--- config.mk ---
export PLATFORM = ihp-sg13g2
export DESIGN_NAME = seq_gen_ctrl
export DESIGN_NICKNAME = d
export VERILOG_FILES = /design/src/rtl/seq_gen_pkg.sv /design/src/rtl/seq_bit_sel.sv /design/src/rtl/seq_gen_ctrl.sv
export SDC_FILE = /design/constraint.sdc
export NUM_CORES = 1
export LEC_CHECK = 0
export BUFFER_PORTS_ARGS = -buffer_cell sg13g2_buf_4
export CAP_MARGIN = 20
export CELL_PAD_IN_SITES_DETAIL_PLACEMENT = 0
export CELL_PAD_IN_SITES_GLOBAL_PLACEMENT = 1
export CORE_AREA = 18 18 95 98
export DETAILED_ROUTE_END_ITERATION = 12
export DIE_AREA = 0 0 113 116
export PLACE_DENSITY = 0.68
export SLEW_MARGIN = 20
export SYNTH_ARGS = -nofsm -noshare
export SYNTH_HDL_FRONTEND = slang
export SYNTH_SLANG_ARGS = --single-unit
--- constraint.sdc ---
create_clock -name clk -period 1.4 [get_ports clk]
set_input_delay 0.28 -clock clk [delete_from_list [all_inputs] [get_ports clk]]
set_output_delay 0.28 -clock clk [all_outputs]
set_load 0.005 [all_outputs]
--- src/rtl/seq_gen_pkg.sv ---
// Shared definitions for the serial sequence generator: state encoding,
// default sizing constants and a constant-foldable clog2 helper.
package seq_gen_pkg;

    localparam int DEF_W     = 8;
    localparam int DEF_RPT_W = 4;
    localparam int DEF_GAP   = 2;

    typedef enum logic [1:0] {
        S_IDLE  = 2'd0,
        S_SHIFT = 2'd1,
        S_GAP   = 2'd2
    } state_t;

    // Never returns less than 1 so that every derived vector has a legal width.
    function automatic int clog2(input int n);
        int r;
        int v;
        r = 0;
        v = n - 1;
        while (v > 0) begin
            r = r + 1;
            v = v >> 1;
        end
        return (r < 1) ? 1 : r;
    endfunction

endpackage

--- src/rtl/seq_bit_sel.sv ---
// W:1 bit-select mux feeding the serial sink; output forced low when not valid.
module seq_bit_sel
    import seq_gen_pkg::*;
#(
    parameter int W  = DEF_W,
    parameter int IW = clog2(DEF_W)
) (
    input  logic [W-1:0]  pattern,
    input  logic [IW-1:0] bit_idx,
    input  logic          en,
    output logic          ds
);

    assign ds = en & pattern[bit_idx];

endmodule

--- src/rtl/seq_gen_ctrl.sv ---
// Sequence-generator controller: latches a pattern on start, shifts it out
// LSB- or MSB-first, repeats it rpt+1 times with GAP idle cycles between frames.
module seq_gen_ctrl
    import seq_gen_pkg::*;
#(
    parameter int W     = DEF_W,
    parameter int RPT_W = DEF_RPT_W,
    parameter int GAP   = DEF_GAP
) (
    input  logic                clk,
    input  logic                clrn,
    input  logic                start,
    input  logic                abort,
    input  logic [W-1:0]        din,
    input  logic [RPT_W-1:0]    rpt,
    input  logic                msb_first,
    output logic                ds,
    output logic                ds_valid,
    output logic [clog2(W)-1:0] bit_idx,
    output logic                busy,
    output logic                done
);

    localparam int IW = clog2(W);
    localparam int GW = clog2(GAP + 1);
    localparam logic [IW-1:0] IDX_MAX  = IW'(W - 1);
    localparam logic [GW-1:0] GAP_LAST = (GAP > 0) ? GW'(GAP - 1) : '0;

    state_t           state_q, state_d;
    logic [W-1:0]     pattern_q, pattern_d;
    logic [RPT_W-1:0] frame_q, frame_d;
    logic [GW-1:0]    gap_q, gap_d;
    logic [IW-1:0]    idx_q, idx_d;
    logic             msb_q, msb_d;
    logic             done_q, done_d;
    logic [IW-1:0]    first_idx;
    logic [IW-1:0]    last_idx;

    assign first_idx = msb_q ? IDX_MAX : '0;
    assign last_idx  = msb_q ? '0 : IDX_MAX;

    always_ff @(posedge clk or negedge clrn) begin
        if (!clrn) begin
            state_q   <= S_IDLE;
            pattern_q <= '0;
            frame_q   <= '0;
            gap_q     <= '0;
            idx_q     <= '0;
            msb_q     <= 1'b0;
            done_q    <= 1'b0;
        end else begin
            state_q   <= state_d;
            pattern_q <= pattern_d;
            frame_q   <= frame_d;
            gap_q     <= gap_d;
            idx_q     <= idx_d;
            msb_q     <= msb_d;
            done_q    <= done_d;
        end
    end

    // Abort overrides everything, including a start arriving in the same cycle.
    always_comb begin
        state_d   = state_q;
        pattern_d = pattern_q;
        frame_d   = frame_q;
        gap_d     = gap_q;
        idx_d     = idx_q;
        msb_d     = msb_q;
        done_d    = 1'b0;
        if (abort) begin
            state_d = S_IDLE;
        end else begin
            case (state_q)
                S_IDLE: begin
                    if (start) begin
                        pattern_d = din;
                        frame_d   = rpt;
                        msb_d     = msb_first;
                        idx_d     = msb_first ? IDX_MAX : '0;
                        state_d   = S_SHIFT;
                    end
                end
                S_SHIFT: begin
                    if (idx_q == last_idx) begin
                        if (frame_q != '0) begin
                            frame_d = frame_q - 1'b1;
                            idx_d   = first_idx;
                            gap_d   = '0;
                            state_d = (GAP > 0) ? S_GAP : S_SHIFT;
                        end else begin
                            state_d = S_IDLE;
                            done_d  = 1'b1;
                        end
                    end else begin
                        idx_d = msb_q ? (idx_q - 1'b1) : (idx_q + 1'b1);
                    end
                end
                S_GAP: begin
                    if (gap_q == GAP_LAST) begin
                        state_d = S_SHIFT;
                    end else begin
                        gap_d = gap_q + 1'b1;
                    end
                end
                default: state_d = S_IDLE;
            endcase
        end
    end

    assign ds_valid = (state_q == S_SHIFT);
    assign busy     = (state_q != S_IDLE);
    assign done     = done_q;
    assign bit_idx  = idx_q;

    seq_bit_sel #(
        .W  (W),
        .IW (IW)
    ) u_bit_sel (
        .pattern (pattern_q),
        .bit_idx (idx_q),
        .en      (ds_valid),
        .ds      (ds)
    );

endmodule

# After elaboration in Yosys (flattened, before gate mapping)

Cells that the tools add are included.

Register bits: 21
Logic and storage cells: 64

Add/sub/neg operators: 4
$lt $le $gt $ge: 1
Eq/ne operators: 12
Mux-type cells: 28
Bitwise logic cells: 2
Reduce and logical (&&, ||, !) cells: 10

Operator list:

| cell                                                                          | count |
|---|---|
| 3-bit 2-to-1 mux                                                              | 7 |
| 2-bit 2-to-1 mux                                                              | 8 |
| 4-bit 2-to-1 mux                                                              | 3 |
| 3-bit != test (second input constant)                                         | 4 |
| 5-bit AND reduction                                                           | 2 |
| 2-bit != test (second input constant)                                         | 4 |
| 4-bit one-hot mux with 2 select lines                                         | 1 |
| 2-bit one-hot mux with 3 select lines                                         | 1 |
| 3-bit one-hot mux with 2 select lines                                         | 1 |
| 3-bit AND reduction                                                           | 2 |
| 2-bit nonzero test                                                            | 3 |
| 1-bit 2-to-1 mux                                                              | 5 |
| 2-bit by 1-bit equality test with 1-bit output (second input constant)        | 2 |
| 3-bit by 4-bit less-than comparator with 1-bit output (second input constant) | 1 |
| 2-bit one-hot mux with 2 select lines                                         | 1 |
| 4-bit AND reduction                                                           | 1 |
| 4-bit nonzero test                                                            | 1 |
| 4-bit by 1-bit subtractor with 4-bit output (second input constant)           | 1 |
| 3-bit by 1-bit adder with 3-bit output (second input constant)                | 1 |
| 1-bit binary-select mux with 3-bit select                                     | 1 |
| 3-bit equality test                                                           | 1 |
| 3-bit by 1-bit subtractor with 3-bit output (second input constant)           | 1 |
| 2-bit by 1-bit adder with 2-bit output (second input constant)                | 1 |
| 2-bit equality test (second input constant)                                   | 1 |
| 3 further kinds                                                               | 3 |

# Depth between registers and ports, before layout

Gate-level depths: netlist of the first run.

Depth in word-level cells: 5
Gate-level depth with buffers: 7

# By module

A second synthesis of the first run with hierarchy kept.

Cell total of the unflattened synthesis: 119
Area total of the unflattened synthesis: 2055.6 µm²

Modules (own cells, without submodules):

| module       | times used | cells each | area an instance (µm²) | seq. area each (µm²) |
|---|---|---|---|---|
| seq_gen_ctrl | 1          | 110        | 1932.2                 | 1028.8 |
| seq_bit_sel  | 1          | 9          | 123.4                  | 0.0 |

# Worst setup path before layout of the first run

No wires, ideal clock.

Kind: register -> register
From: register state_q[1]
To: register idx_q[0] (netlist: bit_idx[0])
Setup time: 0.116 ns
Arrival time: 0.986 ns
Slack: 0.298 ns
Cell stages (with the launch flop): 7
Period minus slack after synthesis: 1.102 ns
Cells stage by stage: dfrbpq_1 > nand2b_2 > inv_4 > nand4_1 > o21ai_1 > and2_1 > or3_1

Cells in the longest elaborated chain, start to end: 3
Elaborated cells between the ends (all ways): 7
Classes of those cells: eq/ne (3); mux (1); reduce/logical (3)

Ends and longest elaborated chain:

| item                                                                        | line               | source |
|---|---|---|
| start, declared                                                             | seq_gen_ctrl.sv:29 | `state_t state_q, state_d;` |
| start signal, assigned                                                      | seq_gen_ctrl.sv:52 | `state_q <= state_d;` |
| 2-bit by 1-bit equality test with 1-bit output (*)                          | -                  |  |
| via ds_valid                                                                | seq_gen_ctrl.sv:18 | `output logic ds_valid,` |
| 3-bit != test (no source line) / 2-bit nonzero test (equally long branches) | -                  |  |
| 4-bit AND reduction (no source line)                                        | -                  |  |
| end signal, assigned                                                        | seq_gen_ctrl.sv:56 | `idx_q <= idx_d;` |
| end, declared                                                               | seq_gen_ctrl.sv:33 | `logic [IW-1:0] idx_q, idx_d;` |

The timed path passes the listed nets; every way through them passes the cells marked *.
A chain may end at the register's enable or synchronous reset.

# Final worst setup path of the first run

From: register state_q[1]
To: output port ds

Cells in the longest elaborated chain, start to end: 2

Ends and longest elaborated chain:

| item                                           | line                | source |
|---|---|---|
| 2-bit by 1-bit equality test with 1-bit output | seq_gen_ctrl.sv:111 | `assign ds_valid = (state_q == S_SHIFT);` |
| 1-bit bitwise AND                              | seq_bit_sel.sv:14   | `assign ds = en & pattern[bit_idx];` |
| end, declared                                  | seq_gen_ctrl.sv:17  | `output logic ds,` |

Every way passes these cells.

==> results of run 1 <==
[critical path, cell delays in order (launching register included)]
cell	delay (ps)
dfrbpq_1	210
nand2b_2	150
buf_2	120
buf_2	120
a21oi_1	90
buf_4	110
[layout make-up]
cell class / count / area, sq um
clock buffer: 5 / 72.6
timing repair buffer: 35 / 428
inverter: 9 / 54.4
clock inverter: 3 / 16.3
fill: 356 / 3270
multi-input combinational: 84 / 898
sequential: 21 / 1030
[flip-flops by register name, indices dropped and copies added (netlist names)]
register   count
state_q        2
msb_q          1
gap_q          2
done           1
pattern_q      8
frame_q        4
bit_idx        3
[cells by family after synthesis]
family	share of synthesized area [%]
and+or+nand+nor	19.3
xor gates and xnor gates	0.721
buffers and inverters	4.32
DFF	51.1
muxes	11.9
AOI/OAI and AO/OA	12.7
[stage by stage]
stage	cell area (sq um)	hold WS [ps]	cells	power [W]	utilization, %
2_1_floorplan	2010	260	118	0.00147	-
3_3_place_gp	2390	281	147	0.00165	41.4
3_5_place_dp	2390	286	147	0.00165	41.4
4_1_cts	2480	231	155	0.00194	43.0
5_1_grt	2500	226	157	0.00204	43.3
6_report	2500	235	157	0.00193	43.3
[layout by cell type, fill, tap and decap left out, types with 5 or more instances in the layout]
cell type   n
dfrbpq_1   21
mux2_1      9
nor2b_1     5
nand2_1     9
buf_1       8
buf_4      28
o21ai_1    15
nor2_1     12
inv_1      11
a21oi_1     7
[metal layers]
layer,part of all wire (%),track usage (%),vias to the layer above
Metal1,-,-,502
Metal2,58,11.3,399
Metal3,42,6.44,8
Metal4,0.70,0,0
Metal5,0,0,-
[worst max-delay path by stage]
stage / start / to / slack (ps) / cells after the start
floorplan: state_q[1] / bit_idx[0] / 300 / 6
global placement: abort / pattern_q[4] / 110 / 6
detailed placement: abort / pattern_q[1] / 110 / 6
CTS: state_q[1] / ds / 50 / 5
global route: state_q[1] / ds / 40 / 5
finish: state_q[1] / ds / 120 / 5
[timing repair]
| action | CTS | global route |
|---|---|---|
| setup endpoints to repair | 0 | 2 |
| setup buffers | 0 | 2 |
| hold endpoints to repair | 0 | 0 |
| gates resized for setup | 0 | 2 |
[power breakdown]
group | internal, W | switching [W] | total [W]
registers | 0.00106 | 0.000102 | 0.00116
clock network | 0.000138 | 0.000143 | 0.000281
logic | 0.000274 | 0.000211 | 0.000486
total | 0.00147 | 0.000456 | 0.00193
==> impl_metrics.tcl, run 1 <==
set metrics [dict create \
    worst_slew_pin_slew_ps 249 \
    worstHoldStart "abort" \
    setup_viol 0 \
    ys_warn_count 1 \
    clk_pin_slew_ps 50 \
    crit_type "flip-flop to primary output" \
    antenna_found_initial 0 \
    initial_core_util_pct 34.9 \
    yosysMostFrequentCell "dfrbpq_1" \
    min_period_ps 1280 \
    wl_microns 3700 \
    cts_buffers 5 \
    clock_path_buffers 2 \
    syn_to_final_growth_pct 24.1 \
    synthDominantCellAreaShare_pct 51.1 \
    rsz0062_at_grt "no" \
    drtIter0Drc 42 \
    first_pass_iters 4 \
    hpwl_microns 2920 \
    route.metal4.wl_microns 26 \
    grt_pass1_vias 1016 \
    power.density_nw_per_um2 771 \
    relSlewSlack_pct 90.1 \
    ios 24 \
    drv_fanout 0 \
    rr_endpoint "pattern_q[0]" \
    p_leak_nw 218 \
    hold_depth 2 \
    drive_above_1_share_pct 21.7 \
    die_h_microns 116 \
    cts.sinks 21 \
    syn_nets 135 \
    hold_violations 0 \
    routed_via_density 5.79 \
    die_width_microns 113 \
    syn_area_sq_um 2010 \
    wl_per_cell_microns 23.6 \
    critPathMaxFanout 8 \
    status "finished clean" \
    slew_violations 0 \
    critPathRequiredTime_ps 1120 \
    reg2reg_from "state_q[1]" \
    metal3WireLength_microns 1540 \
    syn_area_per_cell_sq_um 17.1 \
    wl_metal2_microns 2130 \
    synthTopCellsByCount "21 x dfrbpq_1, 15 x o21ai_1, 12 x nor2_1" \
    syn_inst 118 \
    nNetsFinal 173 \
    seq_area_frac_synth_pct 51.1 \
    max_cap_violations 0 \
    ir_worst_vdd_mv 6.45 \
    synthFlopType "dfrbpq_1" \
    start_kind "flip-flop" \
    yosys.area.top_type "dfrbpq_1" \
    dieArea_sq_um 13100 \
    grt_pass1_wl_microns 6220 \
    whs_endpoint "state_q[0]" \
    critPathArrivalTime_ps 1000 \
    fin_skew_ps 2.77 \
    dpl_worst_slack_ps 111 \
    cts_tree "built" \
    antenna_left 0 \
    max_freq_ghz 0.781 \
    reg2reg_depth 5 \
    num_antenna_cells 0 \
    taps 0 \
    core_area_sq_um 5770 \
    hold_path_class "input pin to flip-flop" \
    grt_max_degree 9 \
    gp_congestion 0.468 \
    timing.reg2reg.setup_slack_ps 220 \
    hold_buffers 0 \
    clock_latency_ps 190 \
    grtUsageTotal_pct 4.31 \
    min_period_over_period_pct 91.4 \
    fin_tns_setup_ps 0 \
    cts_root_buffer "buf_4" \
    numPortBuffers 23 \
    core.rowCount 20 \
    synth_cell_types 25 \
    drc_errors 0 \
    gr-total-overflow 0 \
    synth_seq_cells 21 \
    htree_levels 2 \
    timing.final.ws_setup_ps 120 \
    end_kind "primary output" \
    yosys-top-cells-area "dfrbpq_1 51%, mux2_1 8.1%, o21ai_1 6.8%" \
    vias 909 \
]
Power figures use the tool's default switching activity.
==> inputs of run 2 (changes only) <==
--- a/config.mk
+++ b/config.mk
@@ -7,11 +7,12 @@
 export LEC_CHECK = 0
 export BUFFER_PORTS_ARGS = -buffer_cell sg13g2_buf_4
 export CAP_MARGIN = 20
-export CELL_PAD_IN_SITES_DETAIL_PLACEMENT = 0
+export CELL_PAD_IN_SITES_DETAIL_PLACEMENT = 1
 export CELL_PAD_IN_SITES_GLOBAL_PLACEMENT = 1
 export CORE_AREA = 18 18 95 98
 export DETAILED_ROUTE_END_ITERATION = 12
 export DIE_AREA = 0 0 113 116
+export GPL_ROUTABILITY_DRIVEN = 0
 export PLACE_DENSITY = 0.68
 export SLEW_MARGIN = 20
 export SYNTH_ARGS = -nofsm -noshare
==> run 2 against run 1 <==
Net effect:
- routed wire length increased by 5.5%
- via count decreased by 1.8%
- global-route usage increased by 0.094 points
- power decreased by 0.22%
- critical path depth unchanged
- highest routed layer unchanged
- utilization decreased by 0.31 points
==> impl_metrics.tcl, run 2 (synthesis results as in run 1) <==
set metrics [dict create \
    status "finished clean" \
    slew_violations 0 \
    fin_skew_ps 5.47 \
    post_cts_resized 0 \
    place_area_sq_um 2390 \
    grtUsageTotal_pct 4.41 \
    reg2reg_from "state_q[1]" \
    regMostFlops "pattern_q" \
    hpwl_microns 3230 \
    htree_levels 2 \
    syn_to_final_growth_pct 23.2 \
    cp_slowest_cell "dfrbpq_1" \
    wl_microns 3900 \
    drive_above_1_share_pct 20.6 \
    reg2reg_depth 6 \
    wl_per_cell_microns 25.2 \
    numPortBuffers 23 \
    core_area_sq_um 5770 \
    register_area_sq_um 1030 \
    min_period_ps 1290 \
    critPathArrivalTime_ps 1010 \
    worstHoldStart "abort" \
    mostFrequentLayoutCells "28 x buf_4, 21 x dfrbpq_1, 15 x o21ai_1" \
    grt_pass1_vias 1001 \
    cts_root_buffer "buf_4" \
    fin_tns_setup_ps 0 \
    post-cts-setup-buffers 0 \
    vias 893 \
    start_kind "flip-flop" \
    die_h_microns 116 \
    cts_tree "built" \
    hold_path_class "input pin to flip-flop" \
    ios 24 \
    grt_pass1_wl_microns 6330 \
    critical_path_buf_inv_count 3 \
    min_period_over_period_pct 92.2 \
    num_antenna_cells 0 \
    final_cell_area_sq_um 2480 \
    drtIter0Drc 60 \
    finish.utilization_pct 43.0 \
    first_pass_iters 4 \
    worst_slew_pin_slew_ps 291 \
    taps 0 \
    drv_fanout 0 \
    end_kind "primary output" \
    critPathMaxFanout 8 \
    crit_chain "nand2b_2 -> buf_1 -> buf_2 -> a21oi_1 -> buf_4" \
    clock_latency_ps 190 \
    routed_via_density 5.76 \
    largest_reg_flops 8 \
    die_width_microns 113 \
    max_freq_ghz 0.775 \
    p_leak_nw 205 \
    power.density_nw_per_um2 775 \
    critPathRequiredTime_ps 1120 \
    nNetsFinal 171 \
    drc_errors 0 \
    relSlewSlack_pct 88.4 \
    antenna_found_initial 0 \
    core.rowCount 20 \
    max_cap_violations 0 \
    crit_type "flip-flop to primary output" \
    antenna_left 0 \
    grt_max_degree 9 \
    clk_pin_slew_ps 50 \
    mostFrequentLayoutCell "buf_4" \
    hold_buffers 0 \
    setup_viol 0 \
    critical-path-top-delay-family "buffers and inverters" \
    dieArea_sq_um 13100 \
    rsz0062_at_grt "no" \
    critPathMaxStageDelay_ps 210 \
    cts.sinks 21 \
    hold_violations 0 \
    clock_path_buffers 2 \
    cts_buffers 5 \
    initial_core_util_pct 34.9 \
    timing.reg2reg.setup_slack_ps 170 \
    rr_endpoint "bit_idx[0]" \
    multiInputGateArea_sq_um 898 \
    hold_depth 2 \
    fillCellCount 412 \
    whs_endpoint "state_q[0]" \
    gr-total-overflow 0 \
    ir_worst_vdd_mv 5.41 \
]
-- run 2: layer usage --
layer | track usage, % | vias up | wire length [microns]
Metal1 | - | 505 | -
Metal2 | 11.6 | 381 | 2260
Metal3 | 6.55 | 7 | 1610
Metal4 | 0 | 0 | 26
Metal5 | 0 | - | 0
-- run 2: final cells by class --
class	instances	share of cell area [%]
Clock buffer	5	2.93
Sequential cell	21	41.5
Inverter	9	2.19
Timing Repair Buffer	33	16.5
Multi-Input combinational cell	84	36.2
Clock inverter	3	0.658
-- run 2: power breakdown --
part           total [W]  switching (W)  internal [W]
Combinational   0.000486       0.000215      0.000271
Sequential       0.00116       0.000103       0.00106
Clock           0.000275       0.000137      0.000138
-- run 2: through the flow --
stage | hold slack [ps] | worst slack [ps] | total power (W) | instances
floorplan | 260 | 298 | 0.00147 | 118
global route | 232 | 14.1 | 0.00203 | 155
finish | 241 | 110 | 0.00192 | 155
detailed placement | 278 | 52.5 | 0.00166 | 147
CTS | 234 | 46.6 | 0.00194 | 155
global placement | 281 | 106 | 0.00165 | 147
-- run 2: how the worst max path moves through the flow --
stage          startpoint      endpoint  depth (start not counted)
2_1_floorplan  state_q[1]    bit_idx[0]                          6
4_1_cts        state_q[1]            ds                          5
5_1_grt        state_q[1]            ds                          5
6_report       state_q[1]            ds                          5
3_3_place_gp        abort  pattern_q[4]                          6
3_5_place_dp        abort  pattern_q[1]                          6
==> inputs of run 3 (changes only) <==
--- a/config.mk
+++ b/config.mk
@@ -13,6 +13,7 @@
 export DETAILED_ROUTE_END_ITERATION = 12
 export DIE_AREA = 0 0 113 116
 export GPL_ROUTABILITY_DRIVEN = 0
+export GPL_TIMING_DRIVEN = 0
 export PLACE_DENSITY = 0.68
 export SLEW_MARGIN = 20
 export SYNTH_ARGS = -nofsm -noshare
==> run 3 against run 2 <==
Net effect:
- sequential share of layout area shrank 0.79 points
- utilization increased by 0.91 points
- cell count is 3.9% higher
- routed wire length rose by 6.5%
- global-route usage up 0.086 points
- worst hold slack got worse by 3.4 ps
- fmax fell by 1.5%
- design area rose by 2.1%
- critical path depth is 3 higher
- largest cell class unchanged
==> impl_metrics.tcl, run 3 (synthesis results as in run 1) <==
set metrics [dict create \
    drtIter0Drc 45 \
    fillCellCount 405 \
    timing.final.ws_setup_ps 90.6 \
    crit_type "flip-flop to flip-flop" \
    grtUsageTotal_pct 4.49 \
    regMostFlops "pattern_q" \
    drc_errors 0 \
    stdcell_count 161 \
    whs_ps 238 \
    drv_fanout 0 \
    max_freq_ghz 0.764 \
    power.density_nw_per_um2 767 \
    p_leak_nw 201 \
    wl_metal2_microns 2440 \
    vias 961 \
    cts_root_buffer "buf_4" \
    critPathMaxStageDelay_ps 210 \
    start_kind "flip-flop" \
    die_h_microns 116 \
    cp_common_cell "buf_2" \
    critical_path_buf_inv_count 3 \
    drive_above_1_share_pct 23.0 \
    htree_levels 2 \
    worst_slew_pin_slew_ps 255 \
    end_kind "flip-flop" \
    dpl_worst_slack_ps -139 \
    min_period_over_period_pct 93.5 \
    core.rowCount 20 \
    mostFrequentLayoutCells "28 x buf_4, 20 x dfrbpq_1, 15 x o21ai_1" \
    initial_core_util_pct 34.9 \
    critPathRequiredTime_ps 1480 \
    cts_buffers 5 \
    relSlewSlack_pct 89.8 \
    metal3WireLength_microns 1690 \
    antenna_left 0 \
    syn_to_final_growth_pct 25.8 \
    finish.utilization_pct 43.9 \
    placed_cells 147 \
    wl_per_cell_microns 25.8 \
    wl_microns 4160 \
    hpwl_microns 3280 \
    routed_via_density 5.97 \
    cts_tree "built" \
    dieArea_sq_um 13100 \
    slew_violations 0 \
    die_width_microns 113 \
    hold_path_class "input pin to flip-flop" \
    crit_chain "nand2b_2 -> inv_4 -> buf_2 -> nand4_1 -> o21ai_1 -> buf_2 -> and2_1 -> or3_1" \
    num_antenna_cells 0 \
    first_pass_iters 4 \
    grt_max_degree 9 \
    grt_pass1_wl_microns 6490 \
    numPortBuffers 23 \
    critPathMaxFanout 8 \
    clock_latency_ps 190 \
    clk_pin_slew_ps 40 \
    antenna_found_initial 0 \
    gr-total-overflow 0 \
    max_cap_violations 0 \
    ir_worst_vdd_mv 4.31 \
    cts.sinks 21 \
    hold_violations 0 \
    clock_path_buffers 2 \
    setup_viol 0 \
    min_period_ps 1310 \
    core_area_sq_um 5770 \
    status "finished clean" \
    mostFrequentLayoutCell "buf_4" \
    ios 24 \
    finalPower_w 0.00194 \
    top_layer_used "Metal4" \
    critPathArrivalTime_ps 1390 \
    fin_skew_ps 3.56 \
    grt_pass1_vias 1015 \
    largest_reg_flops 8 \
    taps 0 \
    nNetsFinal 177 \
    critical-path-top-delay-family "simple AND/OR/NAND/NOR gates" \
    cp_slowest_cell "dfrbpq_2" \
    route.metal4.wl_microns 28 \
]
[run 3: cell types whose count changed in the layout (fill, tap and decap cells not counted)]
cell,change
buf_1,+2
buf_2,+4
dfrbpq_1,-1
dfrbpq_2,+1
[run 3: final cells by class]
cell class / count / area, sq um / share of cell area [%]
clock inverter: 3 / 16.3 / 0.645
multi-input combinational: 84 / 898 / 35.5
clock buffer: 5 / 72.6 / 2.87
buffer: 4 / 34.5 / 1.36
timing repair buffer: 35 / 426 / 16.8
sequential: 21 / 1030 / 40.7
inverter: 9 / 54.4 / 2.15
[run 3: repair_timing]
action                                  4_1_cts  5_1_grt
endpoints found under the setup margin        3        4
pin swaps                                     1        1
setup buffers                                 2        4
gates resized for setup                       0        4
hold buffers                                  0        0
[run 3: power breakdown]
part	switching [W]	internal, W
Sequential	0.0000961	0.00106
Clock	0.000138	0.000138
Combinational	0.000230	0.000280
[run 3: path summary, 6_finish.rpt]
check	from	end	slack (ps)	depth (start not counted)
hold reg to reg	gap_q[1]	gap_q[1]	300	2
setup / recovery	state_q[1]	bit_idx[0]	90	8
setup reg to reg	state_q[1]	bit_idx[0]	90	8
min in group asynchronous	clrn	state_q[1]	470	2
max in group asynchronous	clrn	msb_q	600	3
hold / removal	abort	state_q[0]	240	2
[run 3: routing by layer]
metal | vias up | track usage (%)
Metal1 | 512 | -
Metal2 | 439 | 12.1
Metal3 | 10 | 6.41
Metal4 | 0 | 0
Metal5 | - | 0
[run 3: stage by stage]
step	setup TNS, ps	instance area (sq um)
finish	0	2530
floorplan	0	2010
global route	-13.5	2530
CTS	0	2500
global placement	0	2350
detailed placement	-395	2390
